$ cat src/rtl/ttt_game_ctrl.sv
// Tic-tac-toe game sequencer: owns the board, alternates turns,
// runs the per-turn timer and detects wins and draws.
module ttt_game_ctrl #(
  parameter int unsigned TURN_TIMEOUT = 500000000,
  parameter int unsigned ERR_HOLD     = 25000000
) (
  input  logic        clk,
  input  logic        rst,
  input  logic        key_valid,
  input  logic [3:0]  key_code,
  output logic [17:0] board,
  output logic        turn_o,
  output logic        in_main,
  output logic        game_over,
  output logic [1:0]  winner,
  output logic [2:0]  win_line,
  output logic [3:0]  move_count,
  output logic        err,
  output logic        timeout
);

  typedef enum logic [1:0] {
    S_MAIN,
    S_PLAY,
    S_CHECK,
    S_OVER
  } state_t;

  localparam bit LP_TMR_EN = (TURN_TIMEOUT != 0);
  localparam logic [31:0] LP_TO_LAST =
    LP_TMR_EN ? 32'(TURN_TIMEOUT - 1) : 32'd0;
  localparam logic [31:0] LP_ERR_LD = 32'(ERR_HOLD);

  // Cell triples for rows, columns, main and anti diagonal.
  localparam int unsigned LN [8][3] = '{
    '{0, 1, 2}, '{3, 4, 5}, '{6, 7, 8},
    '{0, 3, 6}, '{1, 4, 7}, '{2, 5, 8},
    '{0, 4, 8}, '{2, 4, 6}
  };

  state_t      r_state;
  logic [17:0] r_board;
  logic        r_turn;
  logic [1:0]  r_winner;
  logic [2:0]  r_wline;
  logic [3:0]  r_mc;
  logic [31:0] r_errc;
  logic        r_err;
  logic [31:0] r_tmr;
  logic        r_to;
  logic        r_in_main;
  logic        r_over;

  state_t      w_state_n;
  logic [17:0] w_board_n;
  logic        w_turn_n;
  logic [1:0]  w_winner_n;
  logic [2:0]  w_wline_n;
  logic [3:0]  w_mc_n;
  logic [31:0] w_errc_n;
  logic [31:0] w_tmr_n;
  logic        w_to_n;

  logic        w_key_start;
  logic        w_key_abort;
  logic        w_key_cell;
  logic        w_cell_occ;
  logic [1:0]  w_mark;
  logic [1:0]  w_cell [9];
  logic        w_win;
  logic [1:0]  w_win_mark;
  logic [2:0]  w_win_line;
  logic        w_tmr_exp;

  for (genvar g = 0; g < 9; g++) begin : g_cell
    assign w_cell[g] = r_board[2*g +: 2];
  end

  assign w_key_start = key_valid && (key_code == 4'd10);
  assign w_key_abort = key_valid && (key_code == 4'd11);
  assign w_key_cell  = key_valid && (key_code >= 4'd1)
                     && (key_code <= 4'd9);
  assign w_mark      = r_turn ? 2'd2 : 2'd1;
  assign w_tmr_exp   = LP_TMR_EN && (r_tmr == LP_TO_LAST);

  // Occupancy of the cell addressed by the current key.
  always_comb begin
    w_cell_occ = 1'b0;
    for (int i = 0; i < 9; i++) begin
      if (key_code == 4'(i + 1)) begin
        w_cell_occ = (w_cell[i] != 2'd0);
      end
    end
  end

  // Scan lines high to low so the lowest matching index wins.
  always_comb begin
    w_win      = 1'b0;
    w_win_mark = 2'd0;
    w_win_line = 3'd0;
    for (int l = 7; l >= 0; l--) begin
      if ((w_cell[LN[l][0]] != 2'd0)
          && (w_cell[LN[l][0]] == w_cell[LN[l][1]])
          && (w_cell[LN[l][1]] == w_cell[LN[l][2]])) begin
        w_win      = 1'b1;
        w_win_mark = w_cell[LN[l][0]];
        w_win_line = 3'(l);
      end
    end
  end

  // Next-state and next-output logic; '#' overrides everything.
  always_comb begin
    w_state_n  = r_state;
    w_board_n  = r_board;
    w_turn_n   = r_turn;
    w_winner_n = r_winner;
    w_wline_n  = r_wline;
    w_mc_n     = r_mc;
    w_tmr_n    = r_tmr;
    w_to_n     = 1'b0;
    w_errc_n   = (r_errc != 32'd0) ? r_errc - 32'd1 : 32'd0;
    if (w_key_abort) begin
      w_state_n  = S_MAIN;
      w_board_n  = 18'd0;
      w_turn_n   = 1'b1;
      w_winner_n = 2'd0;
      w_wline_n  = 3'd0;
      w_mc_n     = 4'd0;
      w_errc_n   = 32'd0;
      w_tmr_n    = 32'd0;
    end else begin
      unique case (r_state)
        S_MAIN, S_OVER: begin
          if (w_key_start) begin
            w_state_n  = S_PLAY;
            w_board_n  = 18'd0;
            w_turn_n   = 1'b1;
            w_winner_n = 2'd0;
            w_wline_n  = 3'd0;
            w_mc_n     = 4'd0;
            w_tmr_n    = 32'd0;
          end
        end
        S_PLAY: begin
          if (w_key_cell && !w_cell_occ) begin
            for (int i = 0; i < 9; i++) begin
              if (key_code == 4'(i + 1)) begin
                w_board_n[2*i +: 2] = w_mark;
              end
            end
            w_mc_n    = r_mc + 4'd1;
            w_errc_n  = 32'd0;
            w_tmr_n   = 32'd0;
            w_state_n = S_CHECK;
          end else begin
            if (w_key_cell) begin
              w_errc_n = LP_ERR_LD;
            end
            if (w_tmr_exp) begin
              w_turn_n = ~r_turn;
              w_tmr_n  = 32'd0;
              w_to_n   = 1'b1;
            end else if (LP_TMR_EN) begin
              w_tmr_n = r_tmr + 32'd1;
            end
          end
        end
        S_CHECK: begin
          if (w_win) begin
            w_state_n  = S_OVER;
            w_winner_n = w_win_mark;
            w_wline_n  = w_win_line;
          end else if (r_mc == 4'd9) begin
            w_state_n  = S_OVER;
            w_winner_n = 2'd3;
            w_wline_n  = 3'd0;
          end else begin
            w_state_n = S_PLAY;
            w_turn_n  = ~r_turn;
            w_tmr_n   = 32'd0;
          end
        end
        default: w_state_n = S_MAIN;
      endcase
    end
  end

  // State and output registers.
  always_ff @(posedge clk) begin
    if (rst) begin
      r_state   <= S_MAIN;
      r_board   <= 18'd0;
      r_turn    <= 1'b1;
      r_winner  <= 2'd0;
      r_wline   <= 3'd0;
      r_mc      <= 4'd0;
      r_errc    <= 32'd0;
      r_err     <= 1'b0;
      r_tmr     <= 32'd0;
      r_to      <= 1'b0;
      r_in_main <= 1'b1;
      r_over    <= 1'b0;
    end else begin
      r_state   <= w_state_n;
      r_board   <= w_board_n;
      r_turn    <= w_turn_n;
      r_winner  <= w_winner_n;
      r_wline   <= w_wline_n;
      r_mc      <= w_mc_n;
      r_errc    <= w_errc_n;
      r_err     <= (w_errc_n != 32'd0);
      r_tmr     <= w_tmr_n;
      r_to      <= w_to_n;
      r_in_main <= (w_state_n == S_MAIN);
      r_over    <= (w_state_n == S_OVER);
    end
  end

  assign board      = r_board;
  assign turn_o     = r_turn;
  assign in_main    = r_in_main;
  assign game_over  = r_over;
  assign winner     = r_winner;
  assign win_line   = r_wline;
  assign move_count = r_mc;
  assign err        = r_err;
  assign timeout    = r_to;

endmodule

$ cat config.mk
export PLATFORM = asap7
export DESIGN_NAME = ttt_game_ctrl
export DESIGN_NICKNAME = d
export VERILOG_FILES = /design/src/rtl/ttt_game_ctrl.sv
export SDC_FILE = /design/constraint.sdc
export NUM_CORES = 1
export LEC_CHECK = 0
export BUFFER_PORTS_ARGS = -buffer_cell BUFx2_ASAP7_75t_R
export CAP_MARGIN = 15
export CORE_UTILIZATION = 40
export CORNER = TC
export DETAILED_ROUTE_END_ITERATION = 8
export GPL_TIMING_DRIVEN = 1
export PLACE_DENSITY_LB_ADDON = 0.25
export SYNTH_ARGS = -nofsm -noshare
export SYNTH_HDL_FRONTEND = slang
export SYNTH_SLANG_ARGS = --single-unit
$ cat constraint.sdc
# times in ps, capacitances in fF
create_clock -name clk -period 510 [get_ports clk]
set_clock_uncertainty 10 [all_clocks]
set_input_delay 102 -clock clk [delete_from_list [all_inputs] [get_ports clk]]
set_output_delay 102 -clock clk [all_outputs]
set_load 2 [all_outputs]
==> results of run 1 <==
## metal layers
layer / vias to the layer above / share of wire
M1: 2566 / -
M2: 3501 / 0.42
M3: 303 / 0.49
M4: 43 / 0.072
M5: 0 / 0.023
M6: 0 / 0
M7: - / 0
## sequential cells by signal, indices dropped and copies added, names as in the netlist
name,cells
in_main,1
win_line,3
r_state,2
move_count,4
winner,2
timeout,1
board,18
r_tmr,32
game_over,1
err,1
turn_o,1
r_errc,32
## cell usage in the layout, fill, tap and decap left out, drive strengths merged, types with 8 or more instances in the layout
master  count
OR4        23
AO21       39
NAND3       8
OAI21      18
NOR3       11
XOR2       18
NOR2       31
AOI21      27
DFFHQN     98
OA21       39
OR3        68
OR2        32
INV        63
AND5       13
NAND2      29
XNOR2      18
AND2       40
BUF        54
AND4       28
OA211      10
AND3       52
## through the flow
| stage | worst slack (ps) | total power [µW] |
|---|---|---|
| finish | 63.2 | 663 |
| CTS | 65.6 | 666 |
| floorplan | 79.2 | 527 |
| global placement | 39.1 | 540 |
| detailed placement | 33.9 | 542 |
| global route | 49.4 | 685 |
## worst max-delay path, delay by kind of cell, from the launching register on
family,cells,cell delay (ps)
simple gates,3,113
flops,1,96
buf+inv,2,66
compound gates,4,152
## worst min path at each step
| stage | startpoint | end | slack, ps | depth (start not counted) |
|---|---|---|---|---|
| after floorplan | r_tmr[24]$_SDFFE_PP0P_ | r_tmr[24]$_SDFFE_PP0P_ | 46 | 1 |
| after global placement | r_tmr[24]$_SDFFE_PP0P_ | r_tmr[24]$_SDFFE_PP0P_ | 49 | 1 |
| after detailed placement | r_tmr[7]$_SDFFE_PP0P_ | r_tmr[7]$_SDFFE_PP0P_ | 50 | 1 |
| after CTS | r_tmr[24]$_SDFFE_PP0P_ | r_tmr[24]$_SDFFE_PP0P_ | 50 | 1 |
| after global routing | r_tmr[7]$_SDFFE_PP0P_ | r_tmr[7]$_SDFFE_PP0P_ | 53 | 1 |
| final | r_tmr[7]$_SDFFE_PP0P_ | r_tmr[7]$_SDFFE_PP0P_ | 48 | 1 |
## cells by family after synthesis
kind of cell / count (synthesis)
xor gates and xnor gates: 36
DFF: 98
buffers and inverters: 92
and+or+nand+nor: 340
AOI/OAI and AO/OA: 147
## area by class of cell
class / count / area [µm²] / area share
clock buffers: 11 / 1.15 / 0.0121
inverters: 58 / 2.60 / 0.0273
repair buffers: 43 / 3.21 / 0.0337
well taps: 110 / 3.21 / 0.0337
flip-flops and latches: 98 / 28.6 / 0.300
clock inverters: 5 / 0.554 / 0.00582
multi-input cells: 523 / 55.8 / 0.587
## where the power goes
group | total (µW) | internal, µW | switching, µW
clock network | 131 | 45.9 | 84.8
registers | 282 | 259 | 22.6
logic | 251 | 145 | 106
total | 663 | 450 | 214
==> metrics.txt, run 1 <==
GR Util M2=0.182; M3 GRT Util=0.149; number of routed nets with antenna violations=0; Hold WC Path Type=register to register; CP Launch Point=board[9]$_SDFFE_PP0P_; layer with the highest usage=M2; FF+latch count, synth=98; syn nets=between 700 and 800; worst r2r src=board[9]$_SDFFE_PP0P_; DRC Markers=0; fin util=0.428; Clock Tree Buf Depth=2; unrepaired setup endpoints after global routing=no; complex-gate fraction of the synthesized area=0.180; ant diodes=0; PwrDens=around 7000 nW/µm²; Lkg Pwr=around 0.093 µW; first-pass GRT wire length=2.88 mm; final setup TNS=0 ps; placed cells=about 830; Top FF cell, synth=DFFHQNx1; Clock Sinks=just under 100; H-tree depth=3; crit path capture type=register; share of the synthesized area in the top cell type=0.317; R2R cell count=9; Peak Freq=between 2000 and 2500 MHz; vias per std cell=7.56; routed length on M2=roughly 740 µm; Non-Filler Instances=about 850; vias in the first global route=5,871; warnings from Yosys=1; CP endpoint=r_tmr[17]$_SDFFE_PP0P_; Hold Worst Slack=between 40 and 50 ps; WL M3=roughly 860 µm; clock period minus worst slack=between 400 and 500 ps; drt pass-1 iters=5; Die ar.=slightly below 300 µm²; sequential share of the synthesized area=0.317; Worst R2R Setup Slack=between 60 and 70 ps; # IOs=39; Slew Limit Fails=0; r2r endpoint=r_tmr[17]$_SDFFE_PP0P_; area post-placement=~93 µm²; CTS tree=built; post-synthesis xor/xnor area fraction=0.0641; Post-Syn Area=approximately 90 µm²; period utilization=0.876; crit path DAT=503 ps; worst stage delay on the critical path=about 96 ps; Synth cell types=45; Slew @ Worst Pin=114 ps; worst path cell trace=INVx2 > NAND2x1 > OA21x2 > AND4x1 > AO31x2 > AND2x2 > AOI21x1 > BUFx3 > OA211x2; Core ar.=around 220 µm²; Total Routing Usage GR=0.0762; Num CTS Buffers=9; buffers added on ports=38; worst endpoint required time=566 ps; Cell Rows=between 50 and 60; largest vdd supply drop=2.73 mV; maxcap violations=0; Filler cells=between 1k and 1.5k; largest net degree at the start of global routing=22; hpwl dp=between 1 and 1.5 mm; Clock transition at path regs=approximately 31 ps; top-count cell post-synth=DFFHQNx1; WL final=roughly 1.8 mm; Die X=between 15 and 20 µm; Initial Util=0.406; post-synthesis adder-cell area fraction=0; clock root cell=BUFx4; gr ovfl total=0; Worst Setup Start Kind=register; count of final hold-check violations=0; commonest cells in the netlist=DFFHQNx1, OR3x1, INVx1, AND3x1; Setup CP Type=register to register; Area Growth Syn to Fin=5.55%; share of cells above drive strength 1=0.332; Final nets=740; Post-Synthesis Cells=slightly above 700; wire length per cell=approximately 2.1 µm; Final Cell Area=about 95 µm²; asr flop ratio synth=0; Die Ht=17.0 µm; post-cts hold buffer count=0; DR iter-0 viols=around 110; Post-CTS Resized=0; Slew HR=0.643; # setup viols final=0; most area-hungry cell type in the Yosys netlist=DFFHQNx1; ranking of synthesized cells by area=DFFHQNx1, OR3x1, OA21x2, AND3x1, AND2x2; Avg Cell Area, Syn=between 0.1 and 0.15 µm²; CP max FO=14; Clock Latency Late Sink=~70 ps; via count=approximately 6.4k; Simple-Gate Fraction of Synth Area=0.375; slowest cell on the critical path=DFFHQNx1; status=complete, no violations; global routing usage on M4=0.0227; largest family of logic cells by synthesized area=simple AND/OR/NAND/NOR gates; M4 Routed Length=roughly 130 µm; GPL Wtd Cong=roughly 0.59; Post-CTS Setup Inserts=0
No activity file was read; power rests on OpenSTA's default activity.
==> inputs of run 2 (changes only) <==
--- a/config.mk
+++ b/config.mk
@@ -10,7 +10,7 @@
 export CORE_UTILIZATION = 40
 export CORNER = TC
 export DETAILED_ROUTE_END_ITERATION = 8
-export GPL_TIMING_DRIVEN = 1
+export GPL_TIMING_DRIVEN = 0
 export PLACE_DENSITY_LB_ADDON = 0.25
 export SYNTH_ARGS = -nofsm -noshare
 export SYNTH_HDL_FRONTEND = slang
==> run 2 against run 1 <==
Clock-buffer cell count unchanged. Total power up 3.2%. Setup slack better by 26 ps. Largest power group unchanged.
==> metrics.txt, run 2 (synthesis gave the netlist of run 1 again) <==
status=complete, no violations; GPL Wtd Cong=around 0.58; hpwl dp=1.38 mm; # IOs=39; number of routed nets with antenna violations=0; count of final hold-check violations=0; Worst Setup Start Kind=register; most frequent cells in the layout=DFFHQNx1, OR3x1, INVx1, BUFx2, AND3x1; DRC Markers=0; Clock Tree Buf Depth=2; CTS tree=built; share of cells above drive strength 1=0.356; # setup viols final=0; Post-CTS Setup Inserts=0; PwrDens=~7000 nW/µm²; first-pass GRT wire length=just under 3 mm; Hold WC Path Type=register to register; period utilization=0.824; Cell Rows=55; Initial Util=0.406; largest vdd supply drop=around 2.3 mV; maxcap violations=0; WL final=roughly 1.8 mm; Core ar.=222 µm²; Die Ht=approximately 17 µm; post-cts hold buffer count=0; pre-CTS setup slack=between 30 and 40 ps; vias per std cell=approximately 7.4; final setup TNS=0 ps; Filler cells=roughly 1.1k; Clock transition at path regs=roughly 32 ps; buffers added on ports=36; Final nets=roughly 770; gr ovfl total=0; CP max FO=10; Lkg Pwr=approximately 0.1 µW; clock root cell=BUFx4; Slew @ Worst Pin=between 80 and 90 ps; via count=6,484; Peak Freq=between 2000 and 2500 MHz; ant diodes=0; Post-CTS Resized=0; H-tree depth=3; Die ar.=roughly 290 µm²; Setup CP Type=register to register; clock period minus worst slack=420 ps; unrepaired setup endpoints after global routing=no; Slew HR=0.749; vias in the first global route=~6.1k; DR iter-0 viols=~130; crit path capture type=register; Final WS setup=89.5 ps; placed cells=around 860; Total Routing Usage GR=0.0777; Num CTS Buffers=9; drt pass-1 iters=4; crit path DAT=between 400 and 500 ps; Slew Limit Fails=0; largest net degree at the start of global routing=18; multi-input logic area=approximately 56 µm²; register area=between 20 and 30 µm²; Clock Latency Late Sink=71 ps; wire length per cell=approximately 2.1 µm; Die X=17.0 µm; Overall Power=just under 700 µW; Clock Sinks=roughly 100; Non-Filler Instances=just under 900; worst endpoint required time=~560 ps; leading cell type in the layout, fill and taps excluded=DFFHQNx1; Area Growth Syn to Fin=8.64%
run 2: changes by cell type in the layout (fill, tap and decap cells not counted), sizes merged:
cell / delta
BUF: +27
run 2: final cells by class:
| cell class | count | share of cell area |
|---|---|---|
| clock inverter | 5 | 0.00536 |
| timing repair buffer | 36 | 0.0268 |
| multi-input combinational | 523 | 0.570 |
| sequential | 98 | 0.292 |
| tap | 110 | 0.0328 |
| buffer | 34 | 0.0319 |
| inverter | 58 | 0.0265 |
| clock buffer | 11 | 0.0146 |
run 2: metrics by stage:
stage / utilization / hold slack [ps] / instance area (µm²)
finish: 0.441 / 48.1 / 97.9
global route: 0.441 / 51.1 / 97.9
CTS: 0.441 / 48.9 / 97.9
detailed placement: 0.432 / 48.6 / 96.0
global placement: 0.432 / 49.1 / 96.0
floorplan: - / 45.8 / 90.1
run 2: critical path, cell delays in order (launching register included):
cell	delay [ps]
DFFHQNx1	80
INVx1	25
OR4x1	48
OA21x2	36
AND4x1	35
AO31x2	32
AND2x2	31
AOI21x1	40
BUFx6f	37
AND3x2	30
run 2: per-layer routing:
layer,global-route usage,vias to the layer above,wire [µm],part of all wire
M6,0,0,0,0
M3,0.156,264,880,0.49
M2,0.185,3547,760,0.42
M1,-,2620,-,-
M4,0.0190,53,122,0.067
M7,0,-,0,0
M5,0.0172,0,46,0.025
run 2: worst paths after layout:
check | from | endpoint | slack [ps] | cells past startpoint
max reg2reg | board[2]$_SDFFE_PP0P_ | r_tmr[23]$_SDFFE_PP0P_ | 90 | 9
min | r_tmr[7]$_SDFFE_PP0P_ | r_tmr[7]$_SDFFE_PP0P_ | 48 | 1
min reg2reg | r_tmr[7]$_SDFFE_PP0P_ | r_tmr[7]$_SDFFE_PP0P_ | 48 | 1
max | board[2]$_SDFFE_PP0P_ | r_tmr[23]$_SDFFE_PP0P_ | 90 | 9
run 2: report_power, final:
part / leakage [µW] / internal [µW] / switching, µW
combinational: 0.0749 / 150 / 110
sequential: 0.0215 / 259 / 20.8
clock: 0.00252 / 59.6 / 84.2
total: 0.0989 / 469 / 216
==> inputs of run 3 (changes only) <==
==> constraint.sdc (replaced) <==
# times in ps, capacitances in fF
create_clock -name clk -period 335 [get_ports clk]
set_clock_uncertainty 10 [all_clocks]
set_input_delay 67 -clock clk [delete_from_list [all_inputs] [get_ports clk]]
set_output_delay 67 -clock clk [all_outputs]
set_load 2 [all_outputs]
==> run 3 against run 2 <==
The flow now finishes with violations (negative setup slack). Core utilization grew 5.1 points. Critical path depth grew 1. Non-clock buffer count grew 75. First-iteration DRC count is the same. Fmax grew 10%. Final area grew 12%. Clock power grew 36%.
==> metrics.txt, run 3 (synthesis gave the netlist of run 1 again) <==
status=finished, violations left; failing checks=negative setup slack; crit path capture type=register; hpwl dp=~1.4 mm; first-pass GRT wire length=3.06 mm; Clock Tree Buf Depth=2; Slew @ Worst Pin=between 80 and 90 ps; R2R cell count=10; CTS tree=built; Slew HR=0.741; Worst Setup Start Kind=register; buffers added on ports=36; drt pass-1 iters=3; ant diodes=0; Core ar.=222 µm²; CP max FO=9; Initial Util=0.406; Peak Freq=roughly 2600 MHz; WL final=about 1.9 mm; DR iter-0 viols=around 130; Clock transition at path regs=~34 ps; Die Ht=about 17 µm; H-tree depth=3; Hold Crit Start=rst; via count=~6.9k; Lkg Pwr=around 0.12 µW; post-cts hold buffer count=0; DRC Markers=0; WHS Endpoint=r_errc[16]$_SDFF_PP0_; share of cells above drive strength 1=0.459; maxcap violations=0; GPL Wtd Cong=~0.58; pre-CTS setup slack=-104 ps; r2r endpoint=r_tmr[2]$_SDFFE_PP0P_; Cell Rows=55; Slew Limit Fails=0; # IOs=39; largest vdd supply drop=3.54 mV; Overall Power=1150 µW; leading cell type in the layout, fill and taps excluded=DFFHQNx1; Die ar.=~290 µm²; period utilization=1.14; Final WS setup=-47.3 ps; count of final hold-check violations=0; Clock Sinks=between 90 and 100; Area Growth Syn to Fin=21.2%; largest net degree at the start of global routing=17; gr ovfl total=0; Total Routing Usage GR=0.0812; vias per std cell=7.31; vias in the first global route=6,290; most frequent cells in the layout=DFFHQNx1, BUFx3, OR3x1, INVx1, BUFx2; wire length per cell=2.03 µm; worst r2r src=board[17]$_SDFFE_PP0P_; clock period minus worst slack=about 380 ps; clock root cell=BUFx4; Worst R2R Setup Slack=-47 ps; crit path DAT=429 ps; Hold WC Path Type=primary input to register; Hold Crit Depth=3; Clock Latency Late Sink=69 ps; PwrDens=~11,000 nW/µm²; Final nets=842; Num CTS Buffers=9; Die X=17.0 µm; number of routed nets with antenna violations=0; unrepaired setup endpoints after global routing=yes; Setup CP Type=register to register; Filler cells=between 1k and 1.5k; # setup viols final=78; worst endpoint required time=about 380 ps
-- run 3: cell count changes in the layout (fill, tap and decap cells not counted), moves of 5 or more --
cell / delta
BUFx6f: +23
AND4x2: +5
BUFx2: -6
NOR2x2: +12
NOR2x1: -12
AND2x2: -11
AND4x1: -5
BUFx3: +55
AND2x4: +11
-- run 3: worst max path at each step --
stage	end	slack, ps	from	depth (start not counted)
global route	r_tmr[12]$_SDFFE_PP0P_	-55	board[5]$_SDFFE_PP0P_	10
floorplan	r_tmr[28]$_SDFFE_PP0P_	-58	key_code[1]	10
detailed placement	r_tmr[28]$_SDFFE_PP0P_	-104	key_code[3]	10
global placement	r_tmr[28]$_SDFFE_PP0P_	-97	key_code[3]	10
CTS	r_tmr[2]$_SDFFE_PP0P_	-46	board[5]$_SDFFE_PP0P_	10
finish	r_tmr[2]$_SDFFE_PP0P_	-47	board[17]$_SDFFE_PP0P_	10
-- run 3: through the flow --
| step | setup TNS (ps) | cell area, µm² | hold WS (ps) | instances | utilization |
|---|---|---|---|---|---|
| floorplan | -1746 | 90.8 | 45.8 | 713 | - |
| global placement | -4483 | 96.7 | 49.2 | 859 | 0.435 |
| detailed placement | -4703 | 96.7 | 48.1 | 859 | 0.435 |
| CTS | -1296 | 105 | 19.3 | 927 | 0.474 |
| global route | -2161 | 109 | 19.5 | 949 | 0.492 |
| finish | -1447 | 109 | 20.2 | 949 | 0.492 |
-- run 3: layout make-up --
type	count	area [µm²]	share of cell area
clock buffer	11	1.20	0.0109
tap	110	3.21	0.0294
clock inverter	4	0.627	0.00574
multi-input combinational	523	58.8	0.539
buffer	33	3.94	0.0360
timing repair buffer	112	10.2	0.0932
sequential	98	28.6	0.262
inverter	58	2.62	0.0240
-- run 3: layer usage --
metal | GRT usage | vias up | wire [µm]
M7 | 0 | - | 0
M4 | 0.0203 | 36 | 126
M6 | 0 | 0 | 0
M5 | 0.0140 | 0 | 32
M1 | - | 2767 | -
M3 | 0.165 | 312 | 947
M2 | 0.195 | 3824 | 817
-- run 3: what timing repair did --
| action | 4_1_cts | 5_1_grt |
|---|---|---|
| endpoints found under the setup margin | 89 | 91 |
| cloned | 3 | 2 |
| resized for setup | 43 | 42 |
| pin swaps | 58 | 60 |
| setup buffers | 51 | 20 |
-- run 3: power by group --
group | switching [µW] | leakage (µW) | total, µW | internal, µW
Clock | 125 | 0.00198 | 196 | 72.0
Sequential | 23.9 | 0.0217 | 418 | 394
Combinational | 219 | 0.0971 | 537 | 317
-- run 3: worst max-delay path: stages, from the launching register on --
cell and delay [ps]:
DFFHQNx1 54, BUFx3 28, INVx1 18, AND4x1 26, AO21x1 26, OR4x1 43
OA31x2 38, BUFx6f 25, OR4x1 42, XOR2x2 37, AND2x2 19
